[src/rtl/sdr_cfg_ctrl.sv]
// Runtime configuration controller: parses framed UART commands and updates the carrier
// NCO phase increment and CIC decimation ratio, answering each frame with ACK/NAK.
module sdr_cfg_ctrl #(
   parameter logic [63:0] PINC_RESET  = 64'h01E1E1E1E1DBDFC0,
   parameter logic [15:0] DEC_RESET   = 16'd1024,
   parameter int unsigned TIMEOUT_CYC = 2000000
) (
   input  logic        osc_clk,
   input  logic        rst_n,
   input  logic        i_Rx_DV,
   input  logic [7:0]  i_Rx_Byte,
   output logic        o_Tx_DV,
   output logic [7:0]  o_Tx_Byte,
   input  logic        i_Tx_Done,
   output logic [63:0] phase_inc_carr,
   output logic [15:0] decimation_ratio,
   output logic        cfg_update,
   output logic        busy
);

   localparam logic [7:0] SyncByte = 8'hA5;
   localparam logic [7:0] AckByte  = 8'h06;
   localparam logic [7:0] NakByte  = 8'h15;
   localparam logic [7:0] CmdPinc  = 8'h01;
   localparam logic [7:0] CmdDec   = 8'h02;
   localparam logic [7:0] CmdPing  = 8'h03;

   localparam int unsigned     TmoW    = $clog2(TIMEOUT_CYC + 1);
   localparam logic [TmoW-1:0] TmoLast = TmoW'(TIMEOUT_CYC - 1);
   localparam logic [TmoW-1:0] TmoMax  = TmoW'(TIMEOUT_CYC);

   typedef enum logic [2:0] {
      StIdle, StCmd, StPayload, StCheck, StVerify, StCommit, StResp, StWait
   } state_e;

   state_e          state_q, state_d;
   logic [7:0]      cmd_q, cmd_d;
   logic [3:0]      cnt_q, cnt_d;
   logic [63:0]     shadow_q, shadow_d;
   logic [7:0]      xor_q, xor_d;
   logic            chk_ok_q, chk_ok_d;
   logic [TmoW-1:0] tmo_q, tmo_d;
   logic [63:0]     pinc_q, pinc_d;
   logic [15:0]     dec_q, dec_d;
   logic            tx_dv_q, tx_dv_d;
   logic [7:0]      tx_byte_q, tx_byte_d;
   logic            upd_q, upd_d;

   logic in_frame;
   logic timeout;

   assign in_frame = (state_q == StCmd) || (state_q == StPayload) || (state_q == StCheck);
   assign timeout  = in_frame && !i_Rx_DV && (tmo_q >= TmoLast);

   always_comb begin
      state_d   = state_q;
      cmd_d     = cmd_q;
      cnt_d     = cnt_q;
      shadow_d  = shadow_q;
      xor_d     = xor_q;
      chk_ok_d  = chk_ok_q;
      tmo_d     = '0;
      pinc_d    = pinc_q;
      dec_d     = dec_q;
      tx_dv_d   = 1'b0;
      tx_byte_d = tx_byte_q;
      upd_d     = 1'b0;

      // Idle-gap counter only runs between bytes of a frame and never wraps
      if (in_frame && !i_Rx_DV) begin
         tmo_d = (tmo_q == TmoMax) ? tmo_q : tmo_q + 1'b1;
      end

      unique case (state_q)
         StIdle: begin
            if (i_Rx_DV && (i_Rx_Byte == SyncByte)) begin
               state_d  = StCmd;
               shadow_d = '0;
               xor_d    = '0;
            end
         end
         StCmd: begin
            if (i_Rx_DV) begin
               cmd_d = i_Rx_Byte;
               xor_d = i_Rx_Byte;
               case (i_Rx_Byte)
                  CmdPinc: begin
                     cnt_d   = 4'd8;
                     state_d = StPayload;
                  end
                  CmdDec: begin
                     cnt_d   = 4'd2;
                     state_d = StPayload;
                  end
                  CmdPing: begin
                     cnt_d   = 4'd0;
                     state_d = StCheck;
                  end
                  default: begin
                     state_d   = StResp;
                     tx_dv_d   = 1'b1;
                     tx_byte_d = NakByte;
                  end
               endcase
            end
         end
         StPayload: begin
            if (i_Rx_DV) begin
               shadow_d = {shadow_q[55:0], i_Rx_Byte};
               xor_d    = xor_q ^ i_Rx_Byte;
               cnt_d    = cnt_q - 4'd1;
               if (cnt_q == 4'd1) begin
                  state_d = StCheck;
               end
            end
         end
         StCheck: begin
            if (i_Rx_DV) begin
               chk_ok_d = (i_Rx_Byte == xor_q);
               state_d  = StVerify;
            end
         end
         StVerify: begin
            if (chk_ok_q) begin
               state_d = StCommit;
            end else begin
               state_d   = StResp;
               tx_dv_d   = 1'b1;
               tx_byte_d = NakByte;
            end
         end
         StCommit: begin
            state_d = StResp;
            tx_dv_d = 1'b1;
            if ((cmd_q == CmdDec) && (shadow_q[15:0] < 16'd2)) begin
               tx_byte_d = NakByte;
            end else begin
               tx_byte_d = AckByte;
               if (cmd_q == CmdPinc) begin
                  pinc_d = shadow_q;
                  upd_d  = 1'b1;
               end
               if (cmd_q == CmdDec) begin
                  dec_d = shadow_q[15:0];
                  upd_d = 1'b1;
               end
            end
         end
         StResp: begin
            state_d = StWait;
         end
         StWait: begin
            if (i_Tx_Done) begin
               state_d = StIdle;
            end
         end
         default: begin
            state_d = StIdle;
         end
      endcase

      // A stalled frame is dropped silently together with its partial payload
      if (timeout) begin
         state_d  = StIdle;
         shadow_d = '0;
         xor_d    = '0;
         cnt_d    = '0;
      end
   end

   always_ff @(posedge osc_clk) begin
      if (!rst_n) begin
         state_q   <= StIdle;
         cmd_q     <= '0;
         cnt_q     <= '0;
         shadow_q  <= '0;
         xor_q     <= '0;
         chk_ok_q  <= 1'b0;
         tmo_q     <= '0;
         pinc_q    <= PINC_RESET;
         dec_q     <= DEC_RESET;
         tx_dv_q   <= 1'b0;
         tx_byte_q <= '0;
         upd_q     <= 1'b0;
      end else begin
         state_q   <= state_d;
         cmd_q     <= cmd_d;
         cnt_q     <= cnt_d;
         shadow_q  <= shadow_d;
         xor_q     <= xor_d;
         chk_ok_q  <= chk_ok_d;
         tmo_q     <= tmo_d;
         pinc_q    <= pinc_d;
         dec_q     <= dec_d;
         tx_dv_q   <= tx_dv_d;
         tx_byte_q <= tx_byte_d;
         upd_q     <= upd_d;
      end
   end

   assign o_Tx_DV          = tx_dv_q;
   assign o_Tx_Byte        = tx_byte_q;
   assign phase_inc_carr   = pinc_q;
   assign decimation_ratio = dec_q;
   assign cfg_update       = upd_q;
   assign busy             = (state_q != StIdle);

endmodule

[config.mk]
export PLATFORM = ihp-sg13g2
export DESIGN_NAME = sdr_cfg_ctrl
export DESIGN_NICKNAME = d
export VERILOG_FILES = /design/src/rtl/sdr_cfg_ctrl.sv
export SDC_FILE = /design/constraint.sdc
export NUM_CORES = 1
export LEC_CHECK = 0
export ABC_AREA = 1
export BUFFER_PORTS_ARGS = -buffer_cell sg13g2_buf_2
export CAP_MARGIN = 20
export CELL_PAD_IN_SITES_DETAIL_PLACEMENT = 0
export CELL_PAD_IN_SITES_GLOBAL_PLACEMENT = 1
export CORE_MARGIN = 20
export CORE_UTILIZATION = 50
export CTS_CLUSTER_SIZE = 7
export DETAILED_ROUTE_END_ITERATION = 6
export PLACE_DENSITY = 0.86
export SYNTH_ARGS = -nofsm -noshare
export SYNTH_HDL_FRONTEND = slang
export SYNTH_SLANG_ARGS = --single-unit
[constraint.sdc]
create_clock -name osc_clk -period 2.6 [get_ports osc_clk]
set_clock_uncertainty 0.15 [all_clocks]
set_input_delay 0.13 -clock osc_clk [delete_from_list [all_inputs] [get_ports osc_clk]]
set_output_delay 0.13 -clock osc_clk [all_outputs]
set_load 0.01 [all_outputs]
==> metrics.md, run 1 <==
| Metric | Value |
|---|---|
| Status | `finished, violations left` |
| Failing checks | `fanout limit` |
| Synth Area per Inst | `approximately 16 um^2` |
| Io pins | `approximately 100` |
| Drt total wl | `roughly 30,000 um` |
| First-pass GRT wire length | `47,700 um` |
| Post-synth cell types | `28` |
| Cells after Synth | `around 1,000` |
| # setup viols final | `0` |
| Fill cells | `1,628` |
| Final Wtd Congestion | `between 0.5 and 0.6` |
| Clock latency on the worst-skew pair | `0.37 ns` |
| FF+latch count, synth | `approximately 190` |
| Postcts setup bufs | `0` |
| CP max stage delay | `0.21 ns` |
| Reg2reg end | `xor_q[0]$_SDFFE_PP0P_` |
| WL Metal4 | `a little over 500 um` |
| DRT Pass-1 Iters | `4` |
| Vias in the first global route | `~7,500` |
| CTS tree | `built` |
| Yosys top cell area share | `0.593` |
| Synth warn | `1` |
| Port bufs | `98` |
| Min Tclk post-route | `about 1.9 ns` |
| TritonCTS Buffers | `49` |
| Register area share after synthesis | `0.593` |
| Top sig layer | `Metal4` |
| Worst setup EP type | `flip-flop` |
| Hold EP | `state_q[1]$_SDFFE_PP0P_` |
| Worst flop-to-flop path startpoint | `tmo_q[0]$_SDFFE_PN0N_` |
| Highest Clock Rate | `523 MHz` |
| CP Cell Sequence | `nand3_1 > nor3_2 > nand2_1 > nor2_1 > nand3b_1 > a21oi_1 > nand2b_1 > buf_1 > buf_1 > a21oi_1` |
| Worst min path class | `input port to flip-flop` |
| CP Class | `flip-flop to flip-flop` |
| Critical path depth in cells | `10` |
| Well Taps | `0` |
| Initial Util | `0.517` |
| Max Cap Violations | `0` |
| Area of the mapped netlist | `16,000 um^2` |
| Crit-path max FO | `8` |
| Most common library cells after synthesis | `dfrbpq_1 (194), a21oi_1 (173), inv_1 (137)` |
| Largest cells by area after synthesis | `dfrbpq_1 (59%), a21oi_1 (9.8%), o21ai_1 (5.1%)` |
| Hold buffers post-CTS | `10` |
| Routed vias/inst | `about 5.3` |
| Hold Path Origin | `i_Tx_Done` |
| Pin count of the biggest net entering global routing | `17` |
| Required @ worst endpoint | `~2.7 ns` |
| Hold Fails Final Rpt | `0` |
| Die W | `around 220 um` |
| N_diodes | `0` |
| CTS H-Tree Depth | `5` |
| Initial antenna violation count | `0` |
| Total global routing track utilization | `0.0845` |
| Clock-pin slew on the worst setup and hold paths | `0.03 ns` |
| Primary FF master, synth | `dfrbpq_1` |
| Hold Path Cell Cnt | `7` |
| Post-DP HPWL | `23,100 um` |
| Flop2flop setup slack | `between 0.6 and 0.7 ns` |
| Fin util | `0.649` |
| # rows | `46` |
| Area leader, netlist | `dfrbpq_1` |
| Reg2reg path depth | `10` |
| Root Buffer | `buf_8` |
| Pins over their fanout limit | `1` |
| Post-cts sizing count | `0` |
| Top-count cell post-synth | `dfrbpq_1` |
| Clk sinks | `194` |
| Peak VDD IR | `just under 8 mV` |
| Final Max Slew Viols | `0` |
| Fraction of layout cells with a size suffix above 1 | `0.118` |
| Core ar. | `between 30,000 and 40,000 um^2` |
| DR WL Metal3 | `13,500 um` |
| WP data arrival | `just over 2 ns` |
| Grt ovf | `0` |
| CP top delay family | `simple AND/OR/NAND/NOR gates` |
| Initial DRC Count | `277` |
| Chip Height | `approximately 220 um` |
| CP max stage cell | `dfrbpq_1` |
| Leakage | `roughly 770 nW` |
| Pwr Density | `351 nW/um^2` |
| Slew margin rel. | `0.860` |
| Worst-margin pin slew | `~0.35 ns` |
| Vias after detailed routing | `around 7,200` |
| Setup TNS Final | `0 ns` |
| RSZ-0062 raised after global routing | `false` |
| Synth-to-Final Area Change | `25.7%` |
| Routed Antenna Nets | `0` |
| Die area | `about 48,000 um^2` |
| Wl on Metal2 | `between 15,000 and 20,000 um` |
| DRC violations left | `0` |
| Nets@finish | `1,378` |
| DR WL/cell | `22.1 um` |
| Worst path bufs/invs | `2` |
| Final period utilization | `0.735` |
| Clock buffer depth | `3` |
| Critical path startpoint category | `flip-flop` |
worst max-delay path by stage:
stage / endpoint / slack, ns / from
2_1_floorplan: tmo_q[20]$_SDFFE_PN0N_ / 0.97 / tmo_q[0]$_SDFFE_PN0N_
3_3_place_gp: xor_q[1]$_SDFFE_PP0P_ / 0.73 / tmo_q[0]$_SDFFE_PN0N_
3_5_place_dp: xor_q[0]$_SDFFE_PP0P_ / 0.70 / tmo_q[0]$_SDFFE_PN0N_
4_1_cts: xor_q[0]$_SDFFE_PP0P_ / 0.69 / tmo_q[2]$_SDFFE_PN0N_
5_1_grt: xor_q[0]$_SDFFE_PP0P_ / 0.49 / tmo_q[2]$_SDFFE_PN0N_
6_report: xor_q[0]$_SDFFE_PP0P_ / 0.69 / tmo_q[0]$_SDFFE_PN0N_
power by group:
group / internal [W] / switching (W) / total, W
Sequential: 0.00400 / 0.00000886 / 0.00401
Combinational: 0.0000909 / 0.000248 / 0.000339
Clock: 0.00183 / 0.000903 / 0.00273
sequential cells by signal, summed over array words and instances, names as in the netlist, 3 cells and up:
register          cells
phase_inc_carr       64
shadow_q             64
state_q               3
decimation_ratio     16
o_Tx_Byte             3
xor_q                 8
cmd_q                 8
tmo_q                21
cnt_q                 4
area by class of cell:
cell class	count	area, um^2	share of cell area
flip-flops and latches	194	9500	0.472
multi-input cells	585	5220	0.259
repair buffers	200	1720	0.0855
clock buffers	49	1500	0.0746
tie cells	198	1440	0.0713
inverters	138	753	0.0374
clock inverters	2	10.9	0.000540
stage by stage:
step	hold slack, ns	power [W]	area (um^2)	instances	setup slack (ns)
2_1_floorplan	0.0940	0.00427	17500	1190	0.966
3_3_place_gp	0.126	0.00436	18500	1305	0.734
3_5_place_dp	0.127	0.00437	18500	1305	0.699
4_1_cts	0.0887	0.00711	20200	1366	0.685
5_1_grt	0.117	0.00728	20200	1366	0.489
6_report	0.112	0.00708	20200	1366	0.688
cell usage in the layout (no fill, tap or decap), types with 33 or more instances in the layout:
master	n
dfrbpq_1	194
tiehi	194
a21oi_1	173
inv_1	139
nand2_1	101
buf_2	100
o21ai_1	91
buf_1	90
nand3_1	79
nor2_1	50
buf_8	33
worst min-delay path, cell delays in order:
cell and delay [ns]:
buf_2 0.06, nand3_1 0.05, nand3b_1 0.08, nand3_1 0.12, a21oi_1 0.06, a21oi_1 0.05, nor2_1 0.04
metal layers:
metal	vias to the layer above	global-route usage
Metal2	3150	0.209
Metal4	0	0.00174
Metal5	-	0
Metal1	3993	-
Metal3	79	0.135
kinds of logic after synthesis:
kind of cell	synth area share
flip-flops	0.593
buffers and inverters	0.0809
XOR/XNOR	0.00905
other	0.000905
AO/OA/AOI/OAI	0.161
AND/OR/NAND/NOR	0.156
Note: power is estimated with default switching activity, not from simulation.
==> inputs of run 2 (changes only) <==
==> config.mk (replaced) <==
export PLATFORM = ihp-sg13g2
export DESIGN_NAME = sdr_cfg_ctrl
export DESIGN_NICKNAME = d
export VERILOG_FILES = /design/src/rtl/sdr_cfg_ctrl.sv
export SDC_FILE = /design/constraint.sdc
export NUM_CORES = 1
export LEC_CHECK = 0
export ABC_AREA = 0
export BUFFER_PORTS_ARGS = -buffer_cell sg13g2_buf_2
export CAP_MARGIN = 20
export CELL_PAD_IN_SITES_DETAIL_PLACEMENT = 0
export CELL_PAD_IN_SITES_GLOBAL_PLACEMENT = 1
export CORE_MARGIN = 20
export CORE_UTILIZATION = 47
export CTS_CLUSTER_SIZE = 7
export DETAILED_ROUTE_END_ITERATION = 6
export PLACE_DENSITY = 0.8
export SYNTH_ARGS = -nofsm -noshare
export SYNTH_HDL_FRONTEND = slang
export SYNTH_SLANG_ARGS = --single-unit
==> constraint.sdc (replaced) <==
create_clock -name osc_clk -period 1.9 [get_ports osc_clk]
set_clock_uncertainty 0.15 [all_clocks]
set_input_delay 0.095 -clock osc_clk [delete_from_list [all_inputs] [get_ports osc_clk]]
set_output_delay 0.095 -clock osc_clk [all_outputs]
set_load 0.01 [all_outputs]
==> metrics.md, run 2 <==
| Metric | Value |
|---|---|
| Yosys top cell area share | `0.581` |
| Routed Antenna Nets | `0` |
| Grt ovf | `0` |
| CTS tree | `built` |
| DRC violations left | `0` |
| Peak VDD IR | `~7.4 mV` |
| CP max stage delay | `0.25 ns` |
| Pwr Density | `between 500 and 600 nW/um^2` |
| FF+latch count, synth | `just under 200` |
| Register area share after synthesis | `0.581` |
| Leakage | `approximately 950 nW` |
| Crit-path max FO | `6` |
| Clock-pin slew on the worst setup and hold paths | `approximately 0.030 ns` |
| Fraction of layout cells with a size suffix above 1 | `0.134` |
| Final Max Slew Viols | `0` |
| RSZ-0062 raised after global routing | `false` |
| Io pins | `between 100 and 150` |
| TritonCTS Buffers | `about 50` |
| Core ar. | `~34,000 um^2` |
| # setup viols final | `0` |
| Routed vias/inst | `about 5.4` |
| Total global routing track utilization | `0.0804` |
| Die W | `around 230 um` |
| Vias after detailed routing | `~7,000` |
| Pins over their fanout limit | `1` |
| Hold Fails Final Rpt | `0` |
| Synth Area per Inst | `17.6 um^2` |
| Area of the mapped netlist | `between 15,000 and 20,000 um^2` |
| Slew margin rel. | `0.790` |
| DR WL/cell | `about 24 um` |
| CP max stage cell | `and4_1` |
| Failing checks | `fanout limit` |
| Required @ worst endpoint | `approximately 2.0 ns` |
| Worst-margin pin slew | `between 0.5 and 0.6 ns` |
| Nets@finish | `around 1,300` |
| Chip Height | `227 um` |
| Fin util | `0.598` |
| Most frequent cells in the layout | `dfrbpq_1 (194), tiehi (194), nand2_1 (182)` |
| Area leader, netlist | `dfrbpq_1` |
| Worst setup EP type | `flip-flop` |
| Final period utilization | `0.876` |
| CP Class | `flip-flop to flip-flop` |
| N_diodes | `0` |
| Die area | `~51,000 um^2` |
| Post-synth cell types | `34` |
| Post-cts sizing count | `0` |
| Post-DP HPWL | `between 20,000 and 25,000 um` |
| # rows | `48` |
| Status | `finished, violations left` |
| Synth-to-Final Area Change | `23.6%` |
| Max Cap Violations | `0` |
| Setup TNS Final | `0 ns` |
| Worst min path class | `flip-flop to flip-flop` |
| Critical path startpoint category | `flip-flop` |
| Highest Clock Rate | `about 600 MHz` |
| Well Taps | `0` |
| Synth warn | `1` |
| Final total power | `approximately 0.01 W` |
| Min Tclk post-route | `~1.7 ns` |
| Final Wtd Congestion | `0.502` |
| Clock latency on the worst-skew pair | `~0.38 ns` |
| Primary FF master, synth | `dfrbpq_1` |
| First-pass GRT wire length | `roughly 48,000 um` |
| Pin count of the biggest net entering global routing | `17` |
| Top-count cell post-synth | `dfrbpq_1` |
| DRT Pass-1 Iters | `4` |
| Initial antenna violation count | `0` |
| Vias in the first global route | `7,415` |
| Port bufs | `about 100` |
| Initial DRC Count | `between 300 and 400` |
| Most common library cells after synthesis | `dfrbpq_1 (194), nand2_1 (182), nor2_1 (92)` |
| Clock buffer depth | `3` |
| CP Cell Sequence | `and4_1 > and4_1 > nand4_1 > nand3_1 > buf_4 > buf_1 > buf_1 > nor2_1` |
| Cells after Synth | `slightly above 900` |
| Initial Util | `0.484` |
| CTS H-Tree Depth | `5` |
| Root Buffer | `buf_8` |
| WP data arrival | `around 1.8 ns` |
| Clk sinks | `approximately 190` |
| Largest cells by area after synthesis | `dfrbpq_1 (58%), nand2_1 (8.1%), a22oi_1 (4.6%)` |
| Drt total wl | `a little over 30,000 um` |
==> run 2: cell types whose count changed after synthesis, sizes merged, moves of 12 or more <==
cell	before	now
a21oi	174	63
a22oi	9	69
inv	138	10
nand2	103	182
nor2	51	102
nor3	30	12
o21ai	91	36
xnor2	3	15
==> run 2: per-stage QoR <==
step	cell area, um^2	cells	hold slack (ns)	worst slack, ns
global placement	18500	1245	0.129	0.225
detailed placement	18500	1246	0.133	0.213
finish	20200	1310	0.137	0.235
CTS	20200	1308	0.128	0.192
global route	20200	1310	0.151	0.0980
floorplan	17800	1125	0.112	0.460
==> run 2: report_power, final <==
group	internal (W)	switching, W
registers	0.00559	0.0000734
clock network	0.00250	0.00123
logic	0.000281	0.000508
==> run 2: critical path: cells and delay by family, from the launching register on <==
kind / cells / cell delay (ns)
flops: 1 / 0.22
buf+inv: 3 / 0.42
simple gates: 5 / 0.76
==> run 2: per-layer routing <==
metal	track usage	vias to the layer above	part of all wire	wire length [um]
Metal1	-	3895	-	-
Metal2	0.202	3154	0.54	16800
Metal3	0.128	79	0.44	13700
Metal4	0	0	0.014	435
Metal5	0	-	0	0
==> run 2: final timing paths <==
kind                                         start                               end  slack, ns  cells past startpoint
hold / removal    decimation_ratio[9]$_SDFFE_PN0P_  decimation_ratio[9]$_SDFFE_PN0P_       0.14                      2
setup reg to reg             tmo_q[1]$_SDFFE_PN0N_         shadow_q[50]$_SDFFE_PP0P_       0.24                      8
hold reg to reg   decimation_ratio[9]$_SDFFE_PN0P_  decimation_ratio[9]$_SDFFE_PN0P_       0.14                      2
setup / recovery             tmo_q[1]$_SDFFE_PN0N_         shadow_q[50]$_SDFFE_PP0P_       0.24                      8
==> run 2: cell families (layout without fill, tap and decap cells) <==
logic type,count (synthesis),in the layout,synth area share
buffers and inverters,96,281,0.0665
and+or+nand+nor,437,437,0.222
xor gates and xnor gates,28,28,0.0249
other,2,198,0.000888
muxes,2,2,0.00222
AOI/OAI and AO/OA,170,170,0.102
DFF,194,194,0.581
==> run 2: final cells by class <==
class,instances,area (um^2)
Multi-Input combinational cell,637,5750
Sequential cell,194,9500
Tie cell,198,1440
Timing Repair Buffer,220,1950
Inverter,10,54.4
Fill cell,1818,13600
Clock inverter,2,10.9
Clock buffer,49,1500
==> run 2: what timing repair did <==
action,4_1_cts,5_1_grt
setup endpoints to repair,0,2
setup buffers,0,2
endpoints found under the hold margin,39,0
hold buffers,11,0
==> inputs of run 3 (changes only) <==
--- a/config.mk
+++ b/config.mk
@@ -11,10 +11,10 @@
 export CELL_PAD_IN_SITES_DETAIL_PLACEMENT = 0
 export CELL_PAD_IN_SITES_GLOBAL_PLACEMENT = 1
 export CORE_MARGIN = 20
-export CORE_UTILIZATION = 47
+export CORE_UTILIZATION = 35
 export CTS_CLUSTER_SIZE = 7
 export DETAILED_ROUTE_END_ITERATION = 6
-export PLACE_DENSITY = 0.8
+export PLACE_DENSITY = 0.62
 export SYNTH_ARGS = -nofsm -noshare
 export SYNTH_HDL_FRONTEND = slang
 export SYNTH_SLANG_ARGS = --single-unit
==> metrics.md, run 3 (synthesis results as in run 2) <==
| Metric | Value |
|---|---|
| Reg2reg end | `phase_inc_carr[40]$_SDFFE_PN1P_` |
| Clock power frac | `0.367` |
| Reg2reg path depth | `7` |
| Well Taps | `0` |
| Most frequent cells in the layout | `dfrbpq_1 (194), tiehi (194), nand2_1 (182)` |
| Highest Clock Rate | `roughly 580 MHz` |
| Slew margin rel. | `0.815` |
| Pwr Density | `between 500 and 600 nW/um^2` |
| Hold Path Origin | `decimation_ratio[9]$_SDFFE_PN0P_` |
| Drt total wl | `around 33,000 um` |
| First-pass GRT wire length | `50,900 um` |
| Status | `finished, violations left` |
| N_diodes | `0` |
| Hold Fails Final Rpt | `0` |
| Clock-pin slew on the worst setup and hold paths | `around 0.030 ns` |
| DRT Pass-1 Iters | `4` |
| Root Buffer | `buf_8` |
| Post-DP HPWL | `approximately 25,000 um` |
| CTS H-Tree Depth | `5` |
| Synth-to-Final Area Change | `23.9%` |
| DR WL/cell | `~25 um` |
| Routed vias/inst | `5.35` |
| Flop2flop setup slack | `between 0.15 and 0.2 ns` |
| Die W | `256 um` |
| Hold Path Cell Cnt | `2` |
| CP max stage delay | `roughly 0.28 ns` |
| Final period utilization | `0.904` |
| Grt ovf | `0` |
| Internal | `about 0.0084 W` |
| Fill cells | `between 2,000 and 3,000` |
| Sequential share of power | `0.554` |
| CP startpoint | `cmd_q[5]$_SDFFE_PN0P_` |
| RSZ-0062 raised after global routing | `false` |
| Crit-path max FO | `8` |
| Peak VDD IR | `13.1 mV` |
| Net Switching | `0.00184 W` |
| Clock latency on the worst-skew pair | `0.37 ns` |
| TritonCTS Buffers | `just under 50` |
| DRC violations left | `0` |
| CTS tree | `built` |
| WP data arrival | `1.80 ns` |
| Fraction of layout cells with a size suffix above 1 | `0.133` |
| Failing checks | `fanout limit` |
| Initial DRC Count | `approximately 290` |
| Clk sinks | `a little under 200` |
| Area of the multi-input gates | `5750 um^2` |
| Io pins | `between 100 and 150` |
| CP Cell Sequence | `or4_1 > nor4_2 > nand2_1 > buf_2 > buf_1 > nand2_1 > nand3_1` |
| CP top delay family | `simple AND/OR/NAND/NOR gates` |
| Switching Fraction | `0.180` |
| CP Class | `flip-flop to flip-flop` |
| Worst path bufs/invs | `2` |
| Nets@finish | `1,321` |
| Pins over their fanout limit | `1` |
| Post-cts sizing count | `0` |
| Port bufs | `a little under 100` |
| Total global routing track utilization | `0.0665` |
| Vias after detailed routing | `about 7,000` |
| Worst-margin pin slew | `0.464 ns` |
| Die area | `65,600 um^2` |
| Final Wtd Congestion | `~0.49` |
| Clock buffer depth | `3` |
| Hold EP | `decimation_ratio[9]$_SDFFE_PN0P_` |
| Final Max Slew Viols | `0` |
| Worst min path class | `flip-flop to flip-flop` |
| Required @ worst endpoint | `approximately 2.0 ns` |
| Max Cap Violations | `0` |
| Min Tclk post-route | `about 1.7 ns` |
| Worst flop-to-flop path startpoint | `cmd_q[5]$_SDFFE_PN0P_` |
| # setup viols final | `0` |
| Leakage | `between 1500 and 2000 nW` |
| Setup TNS Final | `0 ns` |
| # rows | `between 50 and 60` |
| Cell mode on critical path | `nand2_1` |
| Routed Antenna Nets | `0` |
| CP max stage cell | `nand2_1` |
| Core ar. | `approximately 46,000 um^2` |
| Initial Util | `0.358` |
| Chip Height | `between 200 and 300 um` |
| Critical path startpoint category | `flip-flop` |
| Vias in the first global route | `7,474` |
| Final total power | `~0.010 W` |
| Worst setup EP type | `flip-flop` |
| Pin count of the biggest net entering global routing | `17` |
| Initial antenna violation count | `0` |
| Logic pwr share | `0.079` |
| Register cell area after layout | `between 9000 and 10,000 um^2` |
==> run 3: cell count changes in the layout (fill, tap and decap cells not counted), sizes merged <==
cell         before  now
buf             258  256
dlygate4sd3      11   12
==> run 3: how the worst max path moves through the flow <==
| stage | slack [ns] | cells past startpoint | endpoint |
|---|---|---|---|
| final | 0.18 | 7 | phase_inc_carr[40]$_SDFFE_PN1P_ |
| after global routing | 0.04 | 7 | phase_inc_carr[40]$_SDFFE_PN1P_ |
| after CTS | 0.15 | 7 | phase_inc_carr[40]$_SDFFE_PN1P_ |
| after detailed placement | 0.16 | 7 | phase_inc_carr[40]$_SDFFE_PN1P_ |
| after global placement | 0.16 | 7 | phase_inc_carr[48]$_SDFFE_PN1P_ |
| after floorplan | 0.46 | 10 | shadow_q[53]$_SDFFE_PP0P_ |
==> run 3: worst register-to-register path, delay by kind of cell (launching register included) <==
| family | cells | stage delay [ns] |
|---|---|---|
| buf+inv | 2 | 0.36 |
| flops | 1 | 0.17 |
| simple gates | 5 | 0.90 |
==> run 3: power by group through the flow <==
| stage | registers (W) | logic (W) | clock network (W) |
|---|---|---|---|
| 5_1_grt | 0.00568 | 0.000919 | 0.00401 |
| 3_3_place_gp | 0.00572 | 0.000778 | 0 |
| 3_5_place_dp | 0.00572 | 0.000775 | 0 |
| 6_report | 0.00567 | 0.000812 | 0.00376 |
| 2_1_floorplan | 0.00569 | 0.000599 | 0 |
| 4_1_cts | 0.00567 | 0.000814 | 0.00383 |
==> run 3: routing by layer <==
layer   wire length [um]  GRT usage  vias to the layer above
Metal1                 -          -                     3885
Metal2             18000      0.164                     3073
Metal3             14500      0.108                       40
Metal4               169          0                        0
Metal5                 0          0                        -
==> run 3: area by class of cell <==
class	count	area share
repair buffers	219	0.0985
flip-flops and latches	194	0.469
multi-input cells	637	0.284
tie cells	198	0.0710
clock inverters	2	0.000538
inverters	10	0.00269
clock buffers	49	0.0743
==> run 3: timing repair <==
| item | CTS | global route |
|---|---|---|
| setup buffers | 0 | 0 |
| hold buffers | 12 | 0 |
| endpoints found under the hold margin | 34 | 0 |
==> run 3: metrics by stage <==
step	std cells	area (um^2)	hold WS [ns]	setup slack, ns	util
4_1_cts	1309	20300	0.140	0.148	0.444
6_report	1309	20300	0.137	0.183	0.444
3_5_place_dp	1246	18500	0.133	0.159	0.406
2_1_floorplan	1125	17800	0.112	0.460	-
5_1_grt	1309	20300	0.162	0.0382	0.444
3_3_place_gp	1246	18500	0.130	0.162	0.406
